## config.mk

```make
export PLATFORM = ihp-sg13g2
export DESIGN_NAME = btn_conditioner
export DESIGN_NICKNAME = d
export VERILOG_FILES = /design/src/rtl/btn_conditioner.sv
export SDC_FILE = /design/constraint.sdc
export NUM_CORES = 1
export LEC_CHECK = 0
export BUFFER_PORTS_ARGS = -buffer_cell sg13g2_buf_2
export CORE_MARGIN = 17
export CORE_UTILIZATION = 62
export CTS_BUF_LIST = sg13g2_buf_8
export CTS_CLUSTER_DIAMETER = 80
export DETAILED_ROUTE_END_ITERATION = 16
export MAX_ROUTING_LAYER = Metal4
export PLACE_DENSITY_LB_ADDON = 0.15
export SYNTH_ARGS = -nofsm -noshare
export SYNTH_HDL_FRONTEND = slang
export SYNTH_HIERARCHICAL = 1
export SYNTH_SLANG_ARGS = --single-unit
```

## constraint.sdc

```tcl
create_clock -name clk_i -period 1.6 [get_ports clk_i]
set_input_delay 0.16 -clock clk_i [delete_from_list [all_inputs] [get_ports clk_i]]
set_output_delay 0.16 -clock clk_i [all_outputs]
set_load 0.01 [all_outputs]
```

## src/rtl/btn_conditioner.sv

```systemverilog
// btn_conditioner: per-channel button conditioning for raw board pins.
// Each channel synchronizes its raw level through two flops. It then
// debounces the level with a stable-cycle counter, and emits one-cycle edge
// pulses when a new level is accepted.
//
// Parameters
//   WIDTH            number of independent button channels
//   DEBOUNCE_CYCLES  consecutive stable cycles needed to accept a change (2..2^24)
// Ports
//   clk_i    clock, all state on rising edge
//   reset_i  synchronous active-high reset
//   btn_i    raw asynchronous button levels [WIDTH]
//   level_o  debounced level [WIDTH]
//   rise_o   one-cycle pulse on accepted 0->1 [WIDTH]
//   fall_o   one-cycle pulse on accepted 1->0 [WIDTH]

// One channel: 2-flop synchronizer, debounce counter, registered edge pulses.
module btn_conditioner_chan #(
  parameter int unsigned D  = 4,
  parameter int unsigned CW = 2
) (
  input  logic clk_i,
  input  logic reset_i,
  input  logic btn,
  output logic level,
  output logic rise,
  output logic fall
);
  localparam logic [CW-1:0] CNT_MAX = CW'(D - 1);

  logic          sync1, sync2;
  logic [CW-1:0] cnt;

  always_ff @(posedge clk_i) begin
    if (reset_i) begin
      sync1 <= 1'b0;
      sync2 <= 1'b0;
      level <= 1'b0;
      cnt   <= '0;
      rise  <= 1'b0;
      fall  <= 1'b0;
    end else begin
      sync1 <= btn;
      sync2 <= sync1;
      rise  <= 1'b0;
      fall  <= 1'b0;
      if (sync2 == level) begin
        // any return to the accepted level throws away the partial count
        cnt <= '0;
      end else if (cnt != CNT_MAX) begin
        cnt <= cnt + CW'(1);
      end else begin
        // D-th consecutive mismatching cycle: accept; pulse lands with level
        level <= sync2;
        cnt   <= '0;
        rise  <= sync2;
        fall  <= ~sync2;
      end
    end
  end
endmodule

module btn_conditioner #(
  parameter int unsigned WIDTH           = 3,
  parameter int unsigned DEBOUNCE_CYCLES = 500000
) (
  input  logic             clk_i,
  input  logic             reset_i,
  input  logic [WIDTH-1:0] btn_i,
  output logic [WIDTH-1:0] level_o,
  output logic [WIDTH-1:0] rise_o,
  output logic [WIDTH-1:0] fall_o
);
  localparam int unsigned CW = $clog2(DEBOUNCE_CYCLES);

  for (genvar i = 0; i < WIDTH; i++) begin : g_ch
    btn_conditioner_chan #(
      .D  (DEBOUNCE_CYCLES),
      .CW (CW)
    ) u_ch (
      .clk_i   (clk_i),
      .reset_i (reset_i),
      .btn     (btn_i[i]),
      .level   (level_o[i]),
      .rise    (rise_o[i]),
      .fall    (fall_o[i])
    );
  end
endmodule

```

==> key figures, run 1 <==
Setup path
  – CP cell instances: nand4_1 > nor4_2 > mux2_1 > nor4_1
  – Crit path largest cell delay: 0.32 ns
  – Crit start category: flip-flop
  – Setup crit end kind: flip-flop
  – CP required: 1.68 ns
  – Cell depth of the worst flop-to-flop path: 4
  – R2r setup slk: roughly 0.33 ns
  – Critical R2R Capture: g_ch[1].u_ch/cnt[17]
  – Critical path's top delay family: simple AND/OR/NAND/NOR gates
  – CP arrival: 1.35 ns
  – Worst-path maximum fanout: 6
  – Critical path buffers and inverters: 0
  – CP Class: flip-flop to flip-flop
  – Max stage delay cell, worst path: nor4_2
  – Reg-to-Reg Start: g_ch[1].u_ch/cnt[0]

Placed design
  – DP HPWL: around 7.1 mm
  – Pre-CTS setup slack: ~0.36 ns
  – GP Congestion: between 0.5 and 0.6
  – I/O Buffers: 13

Min path
  – Tightest Hold Check Type: input pin to flip-flop
  – Hold path endpoint: g_ch[1].u_ch/sync1
  – Hold Path Stages: 2
  – Min-delay src: btn_i[1]

Logic synthesis
  – Synthesis Warnings: 6
  – Synth top area share: 53.4%
  – Yosys cell types: 23
  – Mapped Area: 6610 sq um
  – Multiplexer share of the synthesized area: 1.65%
  – Yosys reg bits: 72
  – Main combinational cell family by area after synthesis: simple AND/OR/NAND/NOR gates
  – Post-synthesis sequential area ratio: a little over half
  – Area contributors post-synth: dfrbpq_1 53%, nor3_1 8.2%, xnor2_1 7.9%
  – XOR/XNOR share of the synthesized area: 11.2%
  – Mean Syn Cell Area: about 18 sq um
  – Synthesized instance count: ~360
  – Post-synth top area cell: dfrbpq_1
  – Complex-gate fraction of the synthesized area: 0.412%
  – Post-synthesis simple-gate area fraction: between 20% and 30%

Die
  – Site row count: 26
  – Total Die Area: between 15000 and 20000 sq um
  – Die X: roughly 140 um
  – Core area: about 10000 sq um
  – Tapcells: 0
  – Initial Util: about two thirds
  – Die span in y: between 100 and 150 um
  – I/O pin count: 14

Cells and area
  – Share of cells above drive strength 1: under 10%
  – FF+latch area: 3530 sq um
  – Area Growth Syn to Fin: 16.4%
  – Final #Nets: ~480
  – Multi-input gate area: between 2000 and 3000 sq um
  – ANT cells: 0
  – # fillers: 424

Power
  – Clock network power share: around a third
  – Sw Ratio: 13.8%
  – Seq pwr share: around two thirds
  – PwrDens: around 500 nW/um^2
  – Comb pwr share: under 10%
  – Total leakage power: approximately 190 nW
  – P_sw: 0.518 mW
  – Max VDD drop: between 6 and 7 mV
  – P_int: 3.24 mW

Clock network
  – H-tree Lvls: 4
  – Clock Path Buffers: 2
  – Resize count post-CTS: 0
  – CTS sink count: 72
  – Later-pin clock latency in the skew report: 0.22 ns
  – Setup bufs post-CTS: 0
  – Clock buffer count from CTS: 17
  – Reg clk slew, reported paths: about 0.03 ns
  – CTS Hold Buffers Added: 0
  – TritonCTS clock tree: built
  – Clock root buffer: buf_8

Global route
  – Global-route wire length before repair: between 15 and 20 mm
  – Vias in the first global route: around 2800
  – Largest net degree at the start of global routing: 17
  – Initial antenna violation count: 0
  – Overall routing resource usage: approximately a tenth
  – Gr ovfl total: 0

Drt
  – Residual DRC: 0
  – Via-to-Cell Ratio: 5.68
  – TritonRoute pass-1 iters: 4
  – DR vias: about 2700
  – DR iter-0 viols: 223
  – Routed Antenna Nets: 0
  – Routed WL: 9.50 mm
  – Routed wire per std cell: roughly 20 um

STA
  – Max-fanout violation count: 1
  – Final setup viols: 0
  – Final hold violations: 0
  – RSZ-0062 raised after global routing: no
  – Tmin final: 1.27 ns
  – Slew Viols, Final: 0
  – Final WS setup: between 0.3 and 0.4 ns
  – Aggregate negative setup slack: 0 ns
  – Final setup skew: around 0.0045 ns
  – Peak Freq: a little under 800 MHz
  – Final period utilization: about four fifths
  – Worst-margin pin slew: ~0.30 ns
  – Slew margin rel.: 87.8%

Run
  – Max-cap violation count: 0

Run status
  – Status: finished, violations left
  – Failing checks: fanout limit
==> cells in the mapped netlist <==
cell      instances
tiehi             3
and2_1            3
and4_1            3
buf_8             3
and3_1            6
nor3_2            3
or2_1             3
nor4_2            6
nor2_1           27
mux2_1            6
nand2_1          12
nor2b_1          21
nand4_1          18
nand2b_1          3
inv_1            12
nor4_1           21
xor2_1           15
nor3_1           60
buf_1            12
a21oi_1           3
nand3_1          15
dfrbpq_1         72
xnor2_1          36
==> power groups by stage <==
stage	Sequential (mW)	Clock (mW)	Combinational, mW
2_1_floorplan	2.47	0	0.0308
3_3_place_gp	2.47	0	0.0409
3_5_place_dp	2.47	0	0.0419
4_1_cts	2.45	1.29	0.0421
5_1_grt	2.45	1.36	0.0527
6_report	2.45	1.27	0.0456
==> worst max path at each step <==
stage	slack, ns	cells after the start	from	to
2_1_floorplan	0.46	4	g_ch[0].u_ch/cnt[7]	g_ch[0].u_ch/cnt[17]
3_3_place_gp	0.40	4	g_ch[2].u_ch/cnt[1]	g_ch[2].u_ch/cnt[17]
3_5_place_dp	0.36	4	g_ch[2].u_ch/cnt[0]	g_ch[2].u_ch/level
4_1_cts	0.34	4	g_ch[1].u_ch/cnt[0]	g_ch[1].u_ch/cnt[17]
5_1_grt	0.21	4	g_ch[2].u_ch/cnt[1]	g_ch[2].u_ch/cnt[17]
6_report	0.33	4	g_ch[1].u_ch/cnt[0]	g_ch[1].u_ch/cnt[17]
==> per-stage QoR <==
stage / util (%) / cell area [sq um] / hold WS, ns / instances / total power [mW]
2_1_floorplan: - / 7110 / 0.213 / 432 / 2.50
3_3_place_gp: 71.8 / 7250 / 0.249 / 454 / 2.51
3_5_place_dp: 71.8 / 7250 / 0.253 / 454 / 2.51
4_1_cts: 76.2 / 7690 / 0.0757 / 479 / 3.78
5_1_grt: 76.2 / 7690 / 0.0735 / 479 / 3.87
6_report: 76.2 / 7690 / 0.0846 / 479 / 3.76
==> layout by cell type (no fill, tap or decap), types with 18 or more instances in the layout <==
| master | n |
|---|---|
| xnor2_1 | 36 |
| inv_1 | 20 |
| nor3_1 | 60 |
| tiehi | 72 |
| nor2b_1 | 21 |
| nor4_1 | 21 |
| nor2_1 | 27 |
| dfrbpq_1 | 72 |
| nand4_1 | 18 |
| buf_1 | 23 |
==> final cells by class <==
class                      count  area share [%]
sequential                    72            45.8
multi-input combinational    261            36.9
tie                           72            6.79
clock buffer                  17            5.21
timing repair buffer          37            3.89
inverter                      12           0.849
clock inverter                 8           0.566
==> flip-flops by register name, indices dropped and copies added (netlist names) <==
register / cells
g_ch.u_ch/sync2: 3
g_ch.u_ch/fall: 3
g_ch.u_ch/level: 3
g_ch.u_ch/sync1: 3
g_ch.u_ch/cnt: 57
g_ch.u_ch/rise: 3
==> layer usage <==
metal / GRT usage, % / wire [um] / vias to the layer above
Metal1: - / - / 1486
Metal2: 20.5 / 5520 / 1174
Metal3: 9.97 / 3680 / 59
Metal4: 0.318 / 301 / 0
Metal5: - / 0 / -
==> cells by family after synthesis <==
group / after synthesis
AOI/OAI and AO/OA: 3
xor gates and xnor gates: 51
buffers and inverters: 27
DFF: 72
muxes: 6
other: 3
and+or+nand+nor: 201
(Power assumes the default switching activity.)
==> run 2, diff against run 1 <==
- ABC_AREA: unset -> 1
- CORE_UTILIZATION: 62 -> 55
- clock period: 1.6 -> 1.1 ns (I/O delays scaled with it)
==> run 2 against run 1 <==
- the flow finishes with violations (fanout limit, setup timing)
- synthesized area is 11% lower
- utilization up 9.5 points
- count of clock-buffer cells in the layout is the same
- flip-flop and latch count did not move
- clock skew rose by 0.0083 ns
- final cell count increased by 27%
- hold slack lost 0.053 ns
- fmax decreased by 19%
- via count is 13% higher
- die area stayed put
- largest power group unchanged
==> key figures, run 2 <==
Drt
  – Via-to-Cell Ratio: slightly above 5
  – DR iter-0 viols: 121
  – Routed Antenna Nets: 0
  – Residual DRC: 0
  – Routed WL: approximately 11 mm
  – TritonRoute pass-1 iters: 4
  – Routed wire per std cell: around 18 um
  – DR vias: a little over 3000

Die
  – Initial Util: approximately 58%
  – I/O pin count: 14
  – Die X: around 140 um
  – Total Die Area: 18800 sq um
  – Core area: approximately 10000 sq um
  – Die span in y: around 140 um
  – Site row count: 26
  – Tapcells: 0

Logic synthesis
  – Synthesized instance count: 348
  – Area contributors post-synth: dfrbpq_1 60%, nor3_1 7.9%, nor2_1 7.4%
  – Post-synth top area cell: dfrbpq_1
  – Yosys reg bits: 72
  – Mean Syn Cell Area: about 17 sq um
  – Predominant post-synthesis flop cell: dfrbpq_1
  – Yosys cell types: 21
  – Top-count cell post-synth: dfrbpq_1
  – Synthesis Warnings: 6
  – Mapped Area: just under 6000 sq um
  – Synth top area share: between 60% and 70%
  – Commonest cells post-synth: 72 x dfrbpq_1, 60 x nor2_1, 51 x nor3_1
  – Post-synthesis sequential area ratio: roughly 60%

Clock network
  – Clock root buffer: buf_8
  – CTS sink count: slightly above 70
  – Clock Path Buffers: 2
  – Later-pin clock latency in the skew report: ~0.23 ns
  – Reg clk slew, reported paths: ~0.03 ns
  – H-tree Lvls: 4
  – TritonCTS clock tree: built
  – CTS Hold Buffers Added: 0
  – Clock buffer count from CTS: 17

Global route
  – Largest net degree at the start of global routing: 17
  – Metal2 Use GR: 19.4%
  – Global-route wire length before repair: roughly 16 mm
  – Overall routing resource usage: 10.2%
  – Top Usage Layer GRT: Metal2
  – Vias in the first global route: ~2900
  – Initial antenna violation count: 0
  – Gr ovfl total: 0
  – GR Layer Usage Metal4: less than 1%
  – GR Util Metal3: 10.7%

STA
  – Slew Viols, Final: 0
  – Final setup viols: 48
  – Max-fanout violation count: 1
  – Slew margin rel.: 92.3%
  – Final setup skew: roughly 0.013 ns
  – Final WS setup: -0.471 ns
  – RSZ-0062 raised after global routing: yes
  – Final period utilization: 143%
  – Tmin final: about 1.6 ns
  – Final hold violations: 0
  – Peak Freq: between 600 and 700 MHz
  – Worst-margin pin slew: ~0.19 ns
  – Aggregate negative setup slack: -9.62 ns

Cells and area
  – Share of cells above drive strength 1: 29.3%
  – Reg with most FFs: g_ch.u_ch/cnt
  – Commonest non-fill, non-tap cell in the layout: buf_1
  – Area Growth Syn to Fin: 47.6%
  – Number of flip-flops in the largest register: 57
  – Most frequent cells in the layout: 111 x buf_1, 72 x tiehi, 65 x dfrbpq_1
  – Core Util, Final: between 80 and 90%
  – ANT cells: 0
  – Final #Nets: between 500 and 600

Placed design
  – Pre-CTS setup slack: -0.339 ns
  – DP HPWL: approximately 6.5 mm
  – I/O Buffers: 13
  – GP Congestion: about 0.57

Setup path
  – CP Class: flip-flop to flip-flop
  – Crit start category: flip-flop
  – R2r setup slk: -0.47 ns
  – Setup crit end kind: flip-flop
  – Crit path largest cell delay: around 0.19 ns
  – Worst-path maximum fanout: 2
  – Critical path endpoint: g_ch[0].u_ch/cnt[17]
  – Critical Path Start: g_ch[0].u_ch/cnt[2]
  – Reg-to-Reg Start: g_ch[0].u_ch/cnt[2]
  – Cell depth of the worst flop-to-flop path: 12
  – CP required: roughly 1.2 ns
  – CP cell instances: nand3_1 > nor3_2 > nand4_1 > nor3_2 > nand4_1 > buf_2 > nor2_2 > nand2_2 > buf_1 > nor2_2 > o21ai_1 > nor2b_1
  – CP arrival: roughly 1.7 ns
  – Critical R2R Capture: g_ch[0].u_ch/cnt[17]
  – Max stage delay cell, worst path: dfrbpq_1

Run status
  – Status: finished, violations left
  – Failing checks: fanout limit, setup timing

Power
  – PwrDens: between 600 and 700 nW/um^2
  – Max VDD drop: 10.8 mV
  – Total power: between 5 and 6 mW
  – Total leakage power: roughly 150 nW

Run
  – Max-cap violation count: 0

Min path
  – Tightest Hold Check Type: input pin to flip-flop
-- run 2: cell types whose count changed after synthesis, sizes merged, moves of 15 or more --
cell	before	now
nor4	27	6
nor2	27	66
inv	12	48
nand2	12	27
xor2	15	0
xnor2	36	0
-- run 2: area by class of cell --
class / instances / area [sq um]
Timing Repair Buffer: 161 / 1400
Clock inverter: 15 / 81.6
Inverter: 48 / 278
Multi-Input combinational cell: 222 / 2440
Tie cell: 72 / 523
Sequential cell: 72 / 3540
Clock buffer: 17 / 401
Fill cell: 332 / 1440
-- run 2: timing repair --
item,CTS,global route
setup buffers,30,78
gates resized for setup,38,85
pin swaps,15,35
setup endpoints to repair,46,66
-- run 2: worst min path at each step --
| stage | from | endpoint | slack [ns] | cells past startpoint |
|---|---|---|---|---|
| after floorplan | reset_i | g_ch[0].u_ch/sync1 | 0.16 | 1 |
| after global placement | g_ch[0].u_ch/sync1 | g_ch[0].u_ch/sync2 | 0.25 | 1 |
| after detailed placement | g_ch[2].u_ch/sync1 | g_ch[2].u_ch/sync2 | 0.26 | 1 |
| after CTS | btn_i[0] | g_ch[0].u_ch/sync1 | 0.02 | 2 |
| after global routing | btn_i[1] | g_ch[1].u_ch/sync1 | -0.0009 | 2 |
| final | btn_i[0] | g_ch[0].u_ch/sync1 | 0.03 | 2 |
-- run 2: routing by layer --
| layer | vias up | part of all wire, % | wire length (um) |
|---|---|---|---|
| Metal2 | 1340 | 58 | 6370 |
| Metal4 | 0 | 4.3 | 468 |
| Metal1 | 1634 | - | - |
| Metal5 | - | 0 | 0 |
| Metal3 | 89 | 37 | 4080 |
-- run 2: cells by family after synthesis --
group / count (synthesis) / synth area share [%]
AO/OA/AOI/OAI: 12 / 1.86
AND/OR/NAND/NOR: 210 / 32.8
flip-flops: 72 / 60.2
other: 3 / 0.371
buffers and inverters: 51 / 4.83
-- run 2: worst max-delay path: cells and delay by family, from the launching register on --
family	cells	cell delay, ns
AOI/OAI and AO/OA	1	0.09
buffers and inverters	2	0.20
DFF	1	0.19
and+or+nand+nor	9	0.96
-- run 2: power breakdown --
part | switching, mW | internal (mW)
Combinational | 0.0598 | 0.0307
Clock | 0.741 | 1.16
Sequential | 0.00478 | 3.56
Total | 0.805 | 4.75
-- run 2: metrics by stage --
| stage | hold WS, ns | std cells | cell area (sq um) |
|---|---|---|---|
| 2_1_floorplan | 0.163 | 417 | 6370 |
| 3_3_place_gp | 0.248 | 515 | 7200 |
| 3_5_place_dp | 0.257 | 515 | 7200 |
| 4_1_cts | 0.0190 | 574 | 8040 |
| 5_1_grt | -0.000888 | 607 | 8650 |
| 6_report | 0.0313 | 607 | 8650 |
==> run 3, diff against run 2 <==
- SETUP_SLACK_MARGIN: unset -> 0.1
==> run 3 against run 2 <==
- the flow still finishes with violations (fanout limit, setup timing)
- register-to-register slack is essentially flat
- via count grew 5.5%
- design area grew 0.82%
- final cell count shrank 0.16%
- clock skew shrank 0.0057 ns
- critical endpoint is now g_ch[0].u_ch/cnt[18]
==> key figures, run 3 (synthesis results as in run 2) <==
Run status
  – Status: finished, violations left
  – Failing checks: fanout limit, setup timing

STA
  – Tmin final: 1.56 ns
  – Final WS setup: -0.463 ns
  – Final hold violations: 0
  – Aggregate negative setup slack: -11.11 ns
  – Worst-margin pin slew: 0.198 ns
  – Peak Freq: ~640 MHz
  – Slew margin rel.: between 90% and 100%
  – Final setup viols: between 60 and 70
  – RSZ-0062 raised after global routing: yes
  – Final period utilization: 142%
  – Slew Viols, Final: 0
  – Final setup skew: slightly above 0.007 ns
  – Max-fanout violation count: 1

Cells and area
  – Number of flip-flops in the largest register: 57
  – ANT cells: 0
  – Share of cells above drive strength 1: about a third
  – Reg with most FFs: g_ch.u_ch/cnt
  – Commonest non-fill, non-tap cell in the layout: buf_1
  – Area Growth Syn to Fin: 48.8%
  – Most frequent cells in the layout: 100 x buf_1, 72 x tiehi, 59 x dfrbpq_1
  – Final #Nets: 600

Power
  – Sw Ratio: roughly 15%
  – Total leakage power: roughly 160 nW
  – Seq pwr share: between 60% and 70%
  – Clock network power share: 34.6%
  – Comb pwr share: around 1.6%
  – Max VDD drop: approximately 6.7 mV
  – PwrDens: about 640 nW/um^2
  – P_sw: 0.843 mW
  – P_int: about 4.7 mW

Drt
  – Routed wire per std cell: between 20 and 25 um
  – Routed Antenna Nets: 0
  – Routed length on Metal2: roughly 7.2 mm
  – Via-to-Cell Ratio: around 5.3
  – DR iter-0 viols: 271
  – Top sig layer: Metal4
  – DR vias: between 3000 and 4000
  – Metal4 WL: approximately 1.1 mm
  – Residual DRC: 0
  – Routed WL: 12.6 mm
  – TritonRoute pass-1 iters: 4
  – Total Metal3 wirelength after detailed routing: around 4.3 mm

Die
  – Core area: ~10000 sq um
  – Tapcells: 0
  – Die X: 137 um
  – Initial Util: between 50% and 60%
  – I/O pin count: 14
  – Site row count: 26
  – Die span in y: ~140 um
  – Total Die Area: about 19000 sq um

Setup path
  – Crit start category: flip-flop
  – CP required: 1.20 ns
  – Critical path's top delay family: simple AND/OR/NAND/NOR gates
  – Reg-to-Reg Start: g_ch[0].u_ch/cnt[1]
  – Crit path largest cell delay: 0.19 ns
  – Crit path top cell by count: nor3_2
  – Critical path buffers and inverters: 1
  – Critical R2R Capture: g_ch[0].u_ch/cnt[18]
  – CP cell instances: nand3_1 > nor3_2 > nand4_1 > nor3_2 > nand4_1 > buf_2 > nor3_2 > nand3_1 > nand2b_2 > nor2b_2
  – Cell depth of the worst flop-to-flop path: 10
  – Critical Path Start: g_ch[0].u_ch/cnt[1]
  – Max stage delay cell, worst path: dfrbpq_2
  – CP Class: flip-flop to flip-flop
  – R2r setup slk: -0.46 ns
  – Worst-path maximum fanout: 3
  – Setup crit end kind: flip-flop
  – CP arrival: ~1.7 ns

Global route
  – Initial antenna violation count: 0
  – Largest net degree at the start of global routing: 17
  – Overall routing resource usage: a little over a tenth
  – Global-route wire length before repair: between 15 and 20 mm
  – Vias in the first global route: about 3000
  – Gr ovfl total: 0

Placed design
  – Pre-CTS setup slack: -0.310 ns
  – GP Congestion: about 0.56
  – DP HPWL: between 6 and 7 mm
  – I/O Buffers: 13

Clock network
  – Reg clk slew, reported paths: about 0.03 ns
  – Later-pin clock latency in the skew report: 0.23 ns
  – Clock root buffer: buf_8
  – Clock buffer count from CTS: 17
  – Clock Path Buffers: 2
  – H-tree Lvls: 4
  – CTS sink count: 72
  – TritonCTS clock tree: built

Run
  – Max-cap violation count: 0

Min path
  – Min-delay src: btn_i[2]
  – Hold Path Stages: 2
  – Tightest Hold Check Type: input pin to flip-flop
  – Hold path endpoint: g_ch[2].u_ch/sync1
==> run 3: worst max path at each step <==
stage | endpoint | cells after the start
finish | g_ch[0].u_ch/cnt[18] | 10
global route | g_ch[0].u_ch/cnt[18] | 10
CTS | g_ch[1].u_ch/cnt[18] | 10
detailed placement | g_ch[0].u_ch/cnt[17] | 11
global placement | g_ch[2].u_ch/cnt[18] | 10
floorplan | g_ch[0].u_ch/cnt[18] | 9
==> run 3: power groups by stage <==
stage | Combinational (mW) | Sequential (mW) | Clock (mW)
after CTS | 0.0777 | 3.56 | 1.92
after floorplan | 0.0495 | 3.59 | 0
after detailed placement | 0.0670 | 3.59 | 0
final | 0.0911 | 3.56 | 1.93
after global routing | 0.102 | 3.56 | 2.09
after global placement | 0.0659 | 3.59 | 0
==> run 3: per-stage QoR <==
step / utilization [%] / std cells / total power, mW / hold WS, ns / cell area [sq um]
4_1_cts: 82.2 / 579 / 5.56 / 0.0208 / 8290
3_5_place_dp: 71.2 / 518 / 3.66 / 0.251 / 7190
6_report: 86.4 / 606 / 5.59 / 0.0356 / 8730
3_3_place_gp: 71.2 / 518 / 3.66 / 0.248 / 7190
5_1_grt: 86.4 / 606 / 5.75 / 0.0134 / 8730
2_1_floorplan: - / 417 / 3.64 / 0.163 / 6430
==> run 3: routing by layer <==
| metal | global-route usage, % | up-vias |
|---|---|---|
| Metal2 | 21.7 | 1438 |
| Metal5 | - | - |
| Metal3 | 10.4 | 159 |
| Metal1 | - | 1633 |
| Metal4 | 0.196 | 0 |
==> run 3: final cells by class <==
| class | instances | area [sq um] |
|---|---|---|
| Sequential cell | 72 | 3550 |
| Multi-Input combinational cell | 222 | 2480 |
| Timing Repair Buffer | 162 | 1420 |
| Fill cell | 309 | 1370 |
| Tie cell | 72 | 523 |
| Clock buffer | 17 | 401 |
| Inverter | 48 | 285 |
| Clock inverter | 13 | 70.8 |
==> run 3: what timing repair did <==
item,CTS,global route
cloned,0,0
setup buffers,31,27
pin swaps,13,18
setup endpoints to repair,66,66
hold buffers,0,0
resized for setup,76,61
==> run 3: worst reg2reg max path, stage by stage, from the launching register on <==
cell	delay, ns
dfrbpq_2	0.19
nand3_1	0.16
nor3_2	0.11
nand4_1	0.16
nor3_2	0.13
nand4_1	0.14
buf_2	0.12
nor3_2	0.12
nand3_1	0.16
nand2b_2	0.05
nor2b_2	0.11
